$ cat src/rtl/fmc_i2c_cmd_sequencer.sv
// fmc_i2c_cmd_sequencer
// Walks a fixed I2C command program that switches on LED4 through the FMC424 CPLD
// (7-bit address 0x3E, register 0x02, data 0x01). It issues one command at a time
// to the byte/bit controller and waits for that command's response. A slave NACK
// makes it send a STOP and retry the whole transaction, up to RETRY_MAX more times.
// A missing response aborts with a timeout.
// Optional feature macro: FMC_I2C_READBACK_EN. When it is defined, the program reads
// the register back after the write and checks that the value is 0x01.
module fmc_i2c_cmd_sequencer #(
    parameter int RETRY_MAX      = 3,
    parameter int TIMEOUT_CYCLES = 100000
) (
    input  logic       CLK,
    input  logic       reset,
    input  logic       go,
    output logic       busy,
    output logic       done,
    output logic       error,
    output logic [1:0] err_code,
    output logic       cmd_valid,
    input  logic       cmd_ready,
    output logic [1:0] cmd_op,
    output logic [7:0] cmd_data,
    input  logic       rsp_valid,
    input  logic       rsp_nack,
    input  logic [7:0] rsp_data,
    output logic [7:0] rd_byte
);

    localparam int RW = (RETRY_MAX > 0) ? $clog2(RETRY_MAX + 1) : 1;
    localparam int TW = (TIMEOUT_CYCLES > 1) ? $clog2(TIMEOUT_CYCLES + 1) : 1;

    localparam logic [1:0] OP_START = 2'b00;
    localparam logic [1:0] OP_WRITE = 2'b01;
    localparam logic [1:0] OP_READ  = 2'b10;
    localparam logic [1:0] OP_STOP  = 2'b11;

    localparam logic [1:0] ERR_NONE     = 2'b00;
    localparam logic [1:0] ERR_NACK     = 2'b01;
    localparam logic [1:0] ERR_TIMEOUT  = 2'b10;
`ifdef FMC_I2C_READBACK_EN
    localparam logic [1:0] ERR_MISMATCH = 2'b11;
    localparam logic [3:0] LAST_STEP    = 4'd11;
`else
    localparam logic [3:0] LAST_STEP    = 4'd4;
`endif

    typedef enum logic [2:0] {
        S_IDLE,
        S_ISSUE,
        S_WAIT_RSP,
        S_RECOVER,
        S_REC_WAIT,
        S_DONE,
        S_FAIL
    } state_t;

    state_t          state_q;
    logic [3:0]      step_q;
    logic [3:0]      step_d;
    logic [RW-1:0]   retry_cnt_q;
    logic [TW-1:0]   timer_q;
    logic            busy_q;
    logic            done_q;
    logic            error_q;
    logic [1:0]      err_code_q;
    logic            cmd_valid_q;
    logic [1:0]      cmd_op_q;
    logic [7:0]      cmd_data_q;
    logic [7:0]      rd_byte_q;

    // Program ROM: {op, data} for each step. START/STOP carry a zero data byte.
    // The 8-bit address bytes are the 7-bit address 0x3E shifted left by one:
    // 0x7C for a write and 0x7D for a read.
    function automatic logic [9:0] prog_entry(input logic [3:0] idx);
        logic [9:0] e;
        case (idx)
            4'd0:    e = {OP_START, 8'h00};
            4'd1:    e = {OP_WRITE, 8'h7C};
            4'd2:    e = {OP_WRITE, 8'h02};
            4'd3:    e = {OP_WRITE, 8'h01};
            4'd4:    e = {OP_STOP,  8'h00};
`ifdef FMC_I2C_READBACK_EN
            4'd5:    e = {OP_START, 8'h00};
            4'd6:    e = {OP_WRITE, 8'h7C};
            4'd7:    e = {OP_WRITE, 8'h02};
            4'd8:    e = {OP_START, 8'h00};
            4'd9:    e = {OP_WRITE, 8'h7D};
            4'd10:   e = {OP_READ,  8'h01};
            4'd11:   e = {OP_STOP,  8'h00};
`endif
            default: e = {OP_STOP,  8'h00};
        endcase
        return e;
    endfunction

    // Index of the program step that follows the current one
    always_comb begin
        step_d = step_q + 4'd1;
    end

    // Sequencer FSM; every output is registered here
    always_ff @(posedge CLK or posedge reset) begin
        if (reset) begin
            state_q     <= S_IDLE;
            step_q      <= 4'd0;
            retry_cnt_q <= '0;
            timer_q     <= '0;
            busy_q      <= 1'b0;
            done_q      <= 1'b0;
            error_q     <= 1'b0;
            err_code_q  <= ERR_NONE;
            cmd_valid_q <= 1'b0;
            cmd_op_q    <= 2'b00;
            cmd_data_q  <= 8'h00;
            rd_byte_q   <= 8'h00;
        end else begin
            done_q <= 1'b0;
            case (state_q)
                S_IDLE, S_DONE, S_FAIL: begin
                    if (go) begin
                        state_q                <= S_ISSUE;
                        step_q                 <= 4'd0;
                        retry_cnt_q            <= '0;
                        error_q                <= 1'b0;
                        err_code_q             <= ERR_NONE;
                        busy_q                 <= 1'b1;
                        cmd_valid_q            <= 1'b1;
                        {cmd_op_q, cmd_data_q} <= prog_entry(4'd0);
                    end
                end

                S_ISSUE: begin
                    if (cmd_valid_q && cmd_ready) begin
                        state_q     <= S_WAIT_RSP;
                        cmd_valid_q <= 1'b0;
                        timer_q     <= '0;
                    end
                end

                S_WAIT_RSP: begin
                    // If a response arrives in the expiry cycle, the response is processed
                    // and no timeout is flagged.
                    if (rsp_valid) begin
                        if (cmd_op_q == OP_READ) begin
                            rd_byte_q <= rsp_data;
                        end
                        if (cmd_op_q == OP_WRITE && rsp_nack) begin
                            state_q     <= S_RECOVER;
                            cmd_valid_q <= 1'b1;
                            cmd_op_q    <= OP_STOP;
                            cmd_data_q  <= 8'h00;
                        end else if (step_q == LAST_STEP) begin
`ifdef FMC_I2C_READBACK_EN
                            if (rd_byte_q != 8'h01) begin
                                state_q    <= S_FAIL;
                                busy_q     <= 1'b0;
                                error_q    <= 1'b1;
                                err_code_q <= ERR_MISMATCH;
                            end else begin
                                state_q <= S_DONE;
                                busy_q  <= 1'b0;
                                done_q  <= 1'b1;
                            end
`else
                            state_q <= S_DONE;
                            busy_q  <= 1'b0;
                            done_q  <= 1'b1;
`endif
                        end else begin
                            step_q                 <= step_d;
                            state_q                <= S_ISSUE;
                            cmd_valid_q            <= 1'b1;
                            {cmd_op_q, cmd_data_q} <= prog_entry(step_d);
                        end
                    end else if (timer_q == TW'(TIMEOUT_CYCLES - 1)) begin
                        state_q    <= S_FAIL;
                        busy_q     <= 1'b0;
                        error_q    <= 1'b1;
                        err_code_q <= ERR_TIMEOUT;
                    end else begin
                        timer_q <= timer_q + TW'(1);
                    end
                end

                S_RECOVER: begin
                    if (cmd_valid_q && cmd_ready) begin
                        state_q     <= S_REC_WAIT;
                        cmd_valid_q <= 1'b0;
                        timer_q     <= '0;
                    end
                end

                S_REC_WAIT: begin
                    if (rsp_valid) begin
                        if (retry_cnt_q < RW'(RETRY_MAX)) begin
                            retry_cnt_q            <= retry_cnt_q + RW'(1);
                            step_q                 <= 4'd0;
                            state_q                <= S_ISSUE;
                            cmd_valid_q            <= 1'b1;
                            {cmd_op_q, cmd_data_q} <= prog_entry(4'd0);
                        end else begin
                            state_q    <= S_FAIL;
                            busy_q     <= 1'b0;
                            error_q    <= 1'b1;
                            err_code_q <= ERR_NACK;
                        end
                    end else if (timer_q == TW'(TIMEOUT_CYCLES - 1)) begin
                        state_q    <= S_FAIL;
                        busy_q     <= 1'b0;
                        error_q    <= 1'b1;
                        err_code_q <= ERR_TIMEOUT;
                    end else begin
                        timer_q <= timer_q + TW'(1);
                    end
                end

                default: begin
                    state_q     <= S_IDLE;
                    busy_q      <= 1'b0;
                    cmd_valid_q <= 1'b0;
                end
            endcase
        end
    end

    assign busy      = busy_q;
    assign done      = done_q;
    assign error     = error_q;
    assign err_code  = err_code_q;
    assign cmd_valid = cmd_valid_q;
    assign cmd_op    = cmd_op_q;
    assign cmd_data  = cmd_data_q;
    assign rd_byte   = rd_byte_q;

endmodule

$ cat config.mk
export PLATFORM = asap7
export DESIGN_NAME = fmc_i2c_cmd_sequencer
export DESIGN_NICKNAME = d
export VERILOG_FILES = /design/src/rtl/fmc_i2c_cmd_sequencer.sv
export SDC_FILE = /design/constraint.sdc
export NUM_CORES = 1
export LEC_CHECK = 0
export BUFFER_PORTS_ARGS = -buffer_cell BUFx2_ASAP7_75t_R
export CAP_MARGIN = 5
export CORE_MARGIN = 0.5
export CORE_UTILIZATION = 50
export CORNER = WC
export CTS_CLUSTER_DIAMETER = 5
export DETAILED_ROUTE_END_ITERATION = 12
export PLACE_DENSITY = 0.79
export SYNTH_ARGS = -nofsm -noshare
export SYNTH_HDL_FRONTEND = slang
export SYNTH_SLANG_ARGS = --single-unit
$ cat constraint.sdc
# times in ps, capacitances in fF
create_clock -name CLK -period 740 [get_ports CLK]
set_clock_uncertainty 5 [all_clocks]
set_input_delay 148 -clock CLK [delete_from_list [all_inputs] [get_ports CLK]]
set_output_delay 148 -clock CLK [all_outputs]
set_load 10 [all_outputs]
==> summary.txt, run 1 <==
Status: finished, final reports clean
Crit path time final: 621 ps
Worst Path Arrival: 665 ps
# nets final: 382
CTS tree: done
Resize count post-CTS: 0
Deepest clock path buffer count: 2
Post-Syn Instances: 300
DR pass1 iterations: 4
Clock-pin slew on the worst setup and hold paths: 60 ps
Final setup viols: 0
FP Rows: 33
Synth top area cells: DFFASRHQNx1 43%, OA21x2 7.4%, INVx1 5.0%
Gr usage total: 0.0866
Final Util: 0.575
Grt ovf: 0
Worst-margin pin slew: 213 ps
Slew HR: 0.334
YS warnings: 1
Final worst slack: 119 ps
Setup crit end kind: register
Post-CTS setup buffers: 0
Die ar.: 99.0 um^2
Residual DRC: 0
FF+latch count, synth: 45
Most frequent cell after synthesis: INVx1
Post-cts hold buffer count: 0
Design Area, Final: 45.6 um^2
First-pass GRT wire length: 1120 um
WL per Instance: 1.55 um
Clock sink count: 45
Critical path launch point type: register
M4 WL post-DR: 59 um
Final-report max-slew violation count: 0
Starting DRC count in detailed routing: 104
Register area share after synthesis: 0.426
H-Tree Depth: 2
Vias in the first global route: 2624
Ant diodes: 0
Mapped Area: 40.1 um^2
Hold crit path type: register to register
Setup TNS: 0 ps
Worst-path maximum fanout: 17
Initial Util: 0.504
Die X-Extent: 9.95 um
Ys async rst share: 1.00
M2 Routed Length: 255 um
Routed Antenna Nets: 0
Core Region: 79.4 um^2
RSZ-0062 raised after global routing: false
Synth top cells by count: 46 x INVx1, 45 x DFFASRHQNx1, 29 x OA21x2
Fin. Hold Viols: 0
Worst r2r path cells: 6
Hold Path Cell Cnt: 1
Root buffer cell: BUFx2
CTS buffer count: 5
Leading area contributor after synthesis: DFFASRHQNx1
Leak Pwr: 432 nW
Clock Latency Late Sink: 83 ps
DP Area: 45.0 um^2
Post-synth top area share: 0.426
MaxCap Viol Count: 0
I/O Buffers: 36
Synthesis-to-layout area growth: 13.9%
Post-synth cell types: 32
VDD IR max: 1.81 mV
Top sig layer: M5
Setup CP Type: register to register
Max Fclk: 1.61 GHz
Total power: 0.000288 W
Largest net degree at the start of global routing: 25
Share of cells above drive strength 1: 0.271
Routability congestion estimate: 0.556
WL final: 673 um
Drt via density: 6.70
Syn avg cell area: 0.134 um^2
DR vias: 2914
CP required: 784 ps
P per Cell Area: 6310 mW/mm^2
M3 routed WL: 335 um
Pre-CTS setup slack: 130 ps
Post-synth top flop: DFFASRHQNx1
Period utilisation layout: 0.839
Detail Placement HPWL: 504 um
Number of I/O pins: 38
Die Y: 9.95 um
## cells in the final DEF (no fill, tap or decap), types with 2 or more instances in the layout
cell         netlist  layout
AOI221x1           2       2
AND3x1            10      10
AND5x1             2       2
OA211x2            5       5
OAI21x1           15      15
OR3x1             17      17
AOI21x1           11      11
NOR2x1             3       3
AND4x1             3       3
NAND2x1           23      23
INVx1             46      45
AND2x2             8       8
OR5x1              4       4
OR4x1              9       9
OAI22x1            3       3
OR2x2              9       9
AO21x1            18      18
NOR3x1             3       3
AO32x1             7       7
OA21x2            29      29
AOI22x1            2       2
BUFx2             16      43
TIEHIx1            1      45
DFFASRHQNx1       45      45
## metal layers
layer | vias to the layer above | global-route usage
M5 | 0 | 0.0314
M3 | 180 | 0.172
M7 | - | 0
M4 | 32 | 0.0174
M1 | 1115 | -
M2 | 1587 | 0.204
M6 | 0 | 0
## area by class of cell
cell class	count	area [um^2]
tie	46	2.01
timing repair buffer	37	2.70
inverter	46	2.03
tap	66	1.92
fill	448	33.8
clock inverter	1	0.0729
multi-input combinational	187	19.2
clock buffer	7	0.612
sequential	45	17.1
## worst paths after layout
path | start | to | slack, ps
worst max-delay path | timer_q[0] | timer_q[9] | 119
worst min-delay path | cmd_valid | cmd_valid | 78
worst max register to register | timer_q[0] | timer_q[9] | 119
worst min register to register | cmd_valid | cmd_valid | 78
max in group asynchronous | reset | step_q[2] | 484
min in group asynchronous | reset | rd_byte[1] | 81
## registers in the layout, summed over array words and instances, names as in the netlist
register     count
cmd_valid        1
error            1
step_q           4
done             1
busy             1
retry_cnt_q      2
rd_byte          8
err_code         2
state_q          3
cmd_op           2
cmd_data         3
timer_q         17
## critical path, stage by stage (launching register included)
cell and delay, ps:
DFFASRHQNx1 140, OR5x1 89, OR5x1 88, OR3x1 67, OAI21x1 108, AOI21x1 59, OAI22x1 28
## per-stage QoR
| step | cells | hold WS, ps |
|---|---|---|
| floorplan | 344 | 74.8 |
| detailed placement | 427 | 79.9 |
| CTS | 435 | 77.8 |
| finish | 435 | 77.7 |
| global route | 435 | 74.8 |
| global placement | 427 | 78.0 |
## logic make-up after synthesis
logic type                 share of synthesized area
adders and majority gates                    0.00328
xor gates and xnor gates                     0.00400
AOI/OAI and AO/OA                              0.252
buffers and inverters                         0.0917
DFF                                            0.426
other                                        0.00218
and+or+nand+nor                                0.221
## where the power goes
| part | total, W | switching [W] | internal, W |
|---|---|---|---|
| sequential | 0.000101 | 0.0000263 | 0.0000744 |
| combinational | 0.000159 | 0.0000968 | 0.0000623 |
| clock | 0.0000279 | 0.0000174 | 0.0000105 |
No activity file was read; power rests on OpenSTA's default activity.
==> inputs of run 2 (changes only) <==
Clock period 740 ps to 610 ps, I/O delays scaled along.
==> run 2 against run 1 <==
Compared with the run above: via count grew 1.5%; combinational power grew 27%; sequential power grew 17%; non-clock buffer count grew 7; power grew 23%; die area is the same; critical endpoint is now timer_q[6].
==> summary.txt, run 2 (same netlist as run 1, synthesis figures left out) <==
Routability congestion estimate: 0.547
# nets final: 389
Detail Placement HPWL: 504 um
Setup TNS: 0 ps
Resize count post-CTS: 0
Synthesis-to-layout area growth: 15.1%
CP dominant cell by count: OR5x1
Largest register by flop count: timer_q
Setup CP Type: register to register
Max reg flops: 17
Post-cts hold buffer count: 0
Die Y: 9.95 um
I/O Buffers: 36
Critical path launch point type: register
RSZ-0062 raised after global routing: false
CP Launch Point: timer_q[1]
Final setup viols: 0
DR vias: 2958
Initial Util: 0.504
Number of I/O pins: 38
Final worst slack: 44.7 ps
Core Region: 79.4 um^2
Share of cells above drive strength 1: 0.283
Routed Antenna Nets: 0
Max Fclk: 1.77 GHz
Ant diodes: 0
Gr usage total: 0.0856
Crit path cell chain: OR5x1 > OR5x1 > OR3x1 > OAI21x1 > BUFx3 > AO21x1 > AO32x1
Starting DRC count in detailed routing: 63
CP required: 659 ps
Worst-path cell with the longest stage delay: DFFASRHQNx1
Crit path time final: 565 ps
Min-delay src: rsp_data[5]
CTS tree: done
Residual DRC: 0
Reg2reg start: timer_q[1]
WL per Instance: 1.50 um
Drt via density: 6.71
Status: finished, final reports clean
MaxCap Viol Count: 0
# fillers: 442
DP Area: 45.5 um^2
Placed Cells: 434
Hold crit path type: input port to register
VDD IR max: 2.03 mV
Worst-margin pin slew: 249 ps
H-Tree Depth: 2
Largest net degree at the start of global routing: 40
Pre-CTS setup slack: 58.6 ps
Worst-path maximum fanout: 17
Setup crit end kind: register
Design Area, Final: 46.1 um^2
Final-report max-slew violation count: 0
Worst Path Arrival: 614 ps
Grt ovf: 0
WHS: 57.8 ps
CTS buffer count: 5
Root buffer cell: BUFx2
Clock sink count: 45
Clock-pin slew on the worst setup and hold paths: 60 ps
WL final: 660 um
Deepest clock path buffer count: 2
Commonest non-fill, non-tap cell in the layout: BUFx2
Vias in the first global route: 2611
Period utilisation layout: 0.927
Die ar.: 99.0 um^2
Fin cells: 441
Slew HR: 0.221
Fin. Hold Viols: 0
FP Rows: 33
P per Cell Area: 7670 mW/mm^2
Commonest cells after routing, fill and taps aside: 48 x BUFx2, 45 x INVx1, 45 x DFFASRHQNx1, 45 x TIEHIx1, 29 x OA21x2
Clock Latency Late Sink: 82 ps
DR pass1 iterations: 4
CP peak stage delay: 130 ps
First-pass GRT wire length: 1120 um
Die X-Extent: 9.95 um
Post-CTS setup buffers: 0
Leak Pwr: 441 nW
[run 2: cell count changes in the layout (fill, tap and decap cells not counted), sizes merged]
cell / before / now
BUF: 44 / 50
[run 2: cell type report]
class / count / area, um^2 / area share
Tie cell: 46 / 2.01 / 0.0436
Sequential cell: 45 / 17.1 / 0.370
Inverter: 46 / 2.03 / 0.0439
Clock buffer: 6 / 0.569 / 0.0123
Timing Repair Buffer: 44 / 3.22 / 0.0699
Tap cell: 66 / 1.92 / 0.0417
Multi-Input combinational cell: 187 / 19.2 / 0.417
Clock inverter: 1 / 0.0729 / 0.00158
[run 2: final timing paths]
check,endpoint,slack (ps),depth (start not counted)
max,timer_q[6],45,7
min,rd_byte[5],58,2
max reg2reg,timer_q[6],45,7
min reg2reg,busy,76,1
max in group asynchronous,cmd_op[0],367,3
min in group asynchronous,busy,90,2
[run 2: per-layer routing]
layer / part of all wire / GRT usage / routed length (um)
M7: 0 / 0 / 0
M5: 0.029 / 0.0250 / 19
M3: 0.49 / 0.166 / 324
M2: 0.40 / 0.212 / 265
M4: 0.079 / 0.0170 / 52
M6: 0 / 0 / 0
[run 2: through the flow]
step / utilization / power, W
2_1_floorplan: - / 0.000303
3_3_place_gp: 0.573 / 0.000318
3_5_place_dp: 0.573 / 0.000321
4_1_cts: 0.581 / 0.000353
5_1_grt: 0.581 / 0.000367
6_report: 0.581 / 0.000354
[run 2: critical path: cells and delay by family, from the launching register on]
family	cells	cell delay (ps)
simple gates	3	246
flops	1	130
compound gates	3	98
buf+inv	1	57
[run 2: where the power goes]
part	switching (W)	total, W	internal (W)
Combinational	0.000123	0.000202	0.0000789
Clock	0.0000208	0.0000334	0.0000126
Sequential	0.0000279	0.000118	0.0000903
==> inputs of run 3 (changes only) <==
Settings changed: PLACE_DENSITY 0.79 to 0.82.
Clock period 610 ps to 460 ps, I/O delays scaled along.
==> run 3 against run 2 <==
Compared with the run above: the flow now finishes with violations (setup timing); maximum frequency is 14% higher; setup slack worse by 81 ps; combinational power is 54% higher; count of clock-buffer cells in the layout rose by 1; non-clock buffer count up 35; clock power grew 57%; power grew 43%; critical endpoint is now timer_q[7].
==> summary.txt, run 3 (same netlist as run 1, synthesis figures left out) <==
Status: finished with violations
Failing checks: setup timing
Post-cts hold buffer count: 0
CP dominant cell by count: OR5x1
Grt ovf: 0
Commonest cells after routing, fill and taps aside: 77 x BUFx2, 45 x DFFASRHQNx1, 45 x TIEHIx1
Fin. Hold Viols: 0
WHS: 24.0 ps
Core Region: 79.4 um^2
Routability congestion estimate: 0.569
Max reg flops: 17
Final setup viols: 19
MaxCap Viol Count: 0
R2r endpoint: timer_q[7]
Worst r2r path cells: 7
I/O Buffers: 36
Crit path time final: 496 ps
Die ar.: 99.0 um^2
CP required: 510 ps
Sw Share: 0.471
Worst-path cell with the longest stage delay: DFFASRHQNx1
Deepest clock path buffer count: 2
Comb power frac: 0.618
CTS tree: done
Root buffer cell: BUFx2
Worst-margin pin slew: 185 ps
FP Rows: 33
Slew HR: 0.422
Number of I/O pins: 38
CTS buffer count: 5
# fillers: 445
Residual DRC: 0
Setup CP Type: register to register
Starting DRC count in detailed routing: 47
Fin cells: 477
Initial Util: 0.504
Leak Pwr: 503 nW
Final worst slack: -36.5 ps
Clock Latency Late Sink: 85 ps
# nets final: 424
P per Cell Area: 10300 mW/mm^2
Crit path cell chain: OR5x1 > OR5x1 > OR3x1 > OAI21x1 > BUFx6f > AO21x1 > OA21x2
CP peak stage delay: 113 ps
RSZ-0062 raised after global routing: true
Commonest non-fill, non-tap cell in the layout: BUFx2
Clk pwr share: 0.104
Worst-path maximum fanout: 9
Largest net degree at the start of global routing: 26
Die X-Extent: 9.95 um
WL final: 757 um
Final-report max-slew violation count: 0
Setup crit end kind: register
Routed Antenna Nets: 0
Period utilisation layout: 1.08
Clock sink count: 45
VDD IR max: 3.33 mV
NetSw: 0.000238 W
Ant diodes: 0
Internal power: 0.000267 W
Slack of the worst reg-to-reg path: -36 ps
First-pass GRT wire length: 1250 um
Worst Path Arrival: 546 ps
Critical path launch point type: register
Clock-pin slew on the worst setup and hold paths: 68 ps
DR pass1 iterations: 3
Reg2reg start: timer_q[3]
Placed Cells: 467
WL per Instance: 1.59 um
Gr usage total: 0.0967
Hold crit path type: input port to async pin
Vias in the first global route: 2882
DR vias: 3137
H-Tree Depth: 2
Share of cells above drive strength 1: 0.353
Synthesis-to-layout area growth: 22.9%
Detail Placement HPWL: 582 um
Largest register by flop count: timer_q
Max Fclk: 2.01 GHz
Reg power frac: 0.278
Drt via density: 6.58
Die Y: 9.95 um
## run 3: layout make-up
class | count | area, um^2 | area share
sequential | 45 | 17.1 | 0.347
inverter | 46 | 2.06 | 0.0418
tap | 66 | 1.92 | 0.0391
clock inverter | 1 | 0.102 | 0.00207
multi-input combinational | 187 | 19.2 | 0.391
clock buffer | 7 | 0.744 | 0.0151
timing repair buffer | 79 | 6.07 | 0.123
tie | 46 | 2.01 | 0.0409
## run 3: power by group through the flow
stage	clock network, W	logic, W	registers [W]
after detailed placement	0	0.000306	0.000143
after global placement	0	0.000302	0.000143
after floorplan	0	0.000253	0.000148
final	0.0000526	0.000312	0.000141
after CTS	0.0000534	0.000311	0.000141
after global routing	0.0000557	0.000325	0.000143
## run 3: worst max path at each step
stage                    start          end  slack [ps]  cells after the start
detailed placement  timer_q[2]  timer_q[16]         -25                      6
CTS                 timer_q[3]   timer_q[7]         -34                      7
global placement    timer_q[2]  timer_q[16]         -24                      6
floorplan           timer_q[0]  timer_q[13]         -72                      8
finish              timer_q[3]   timer_q[7]         -36                      7
global route        timer_q[3]   timer_q[7]         -42                      7
## run 3: worst max-delay path: cells and delay by family (launching register included)
family | cells | cell delay [ps]
compound gates | 3 | 94
buf+inv | 1 | 41
flops | 1 | 113
simple gates | 3 | 212
## run 3: timing repair
item | in CTS | in global routing
pin swaps | 6 | 0
setup buffers | 1 | 0
gates cloned | 1 | 0
endpoints found under the setup margin | 25 | 29
resized for setup | 2 | 3
## run 3: layer usage
metal,wire [um],up-vias,global-route usage
M4,77,17,0.0186
M1,-,1199,-
M2,272,1699,0.222
M6,0,0,0
M5,13,0,0.0220
M7,0,-,0
M3,393,222,0.206
## run 3: per-stage QoR
| step | TNS [ps] | power (W) | instance area, um^2 | worst slack [ps] | util |
|---|---|---|---|---|---|
| CTS | -381 | 0.000504 | 49.2 | -33.9 | 0.619 |
| floorplan | -925 | 0.000401 | 42.1 | -71.5 | - |
| finish | -424 | 0.000506 | 49.2 | -36.5 | 0.620 |
| detailed placement | -258 | 0.000449 | 48.1 | -24.6 | 0.606 |
| global route | -561 | 0.000523 | 49.2 | -42.4 | 0.620 |
| global placement | -183 | 0.000444 | 48.1 | -23.5 | 0.606 |
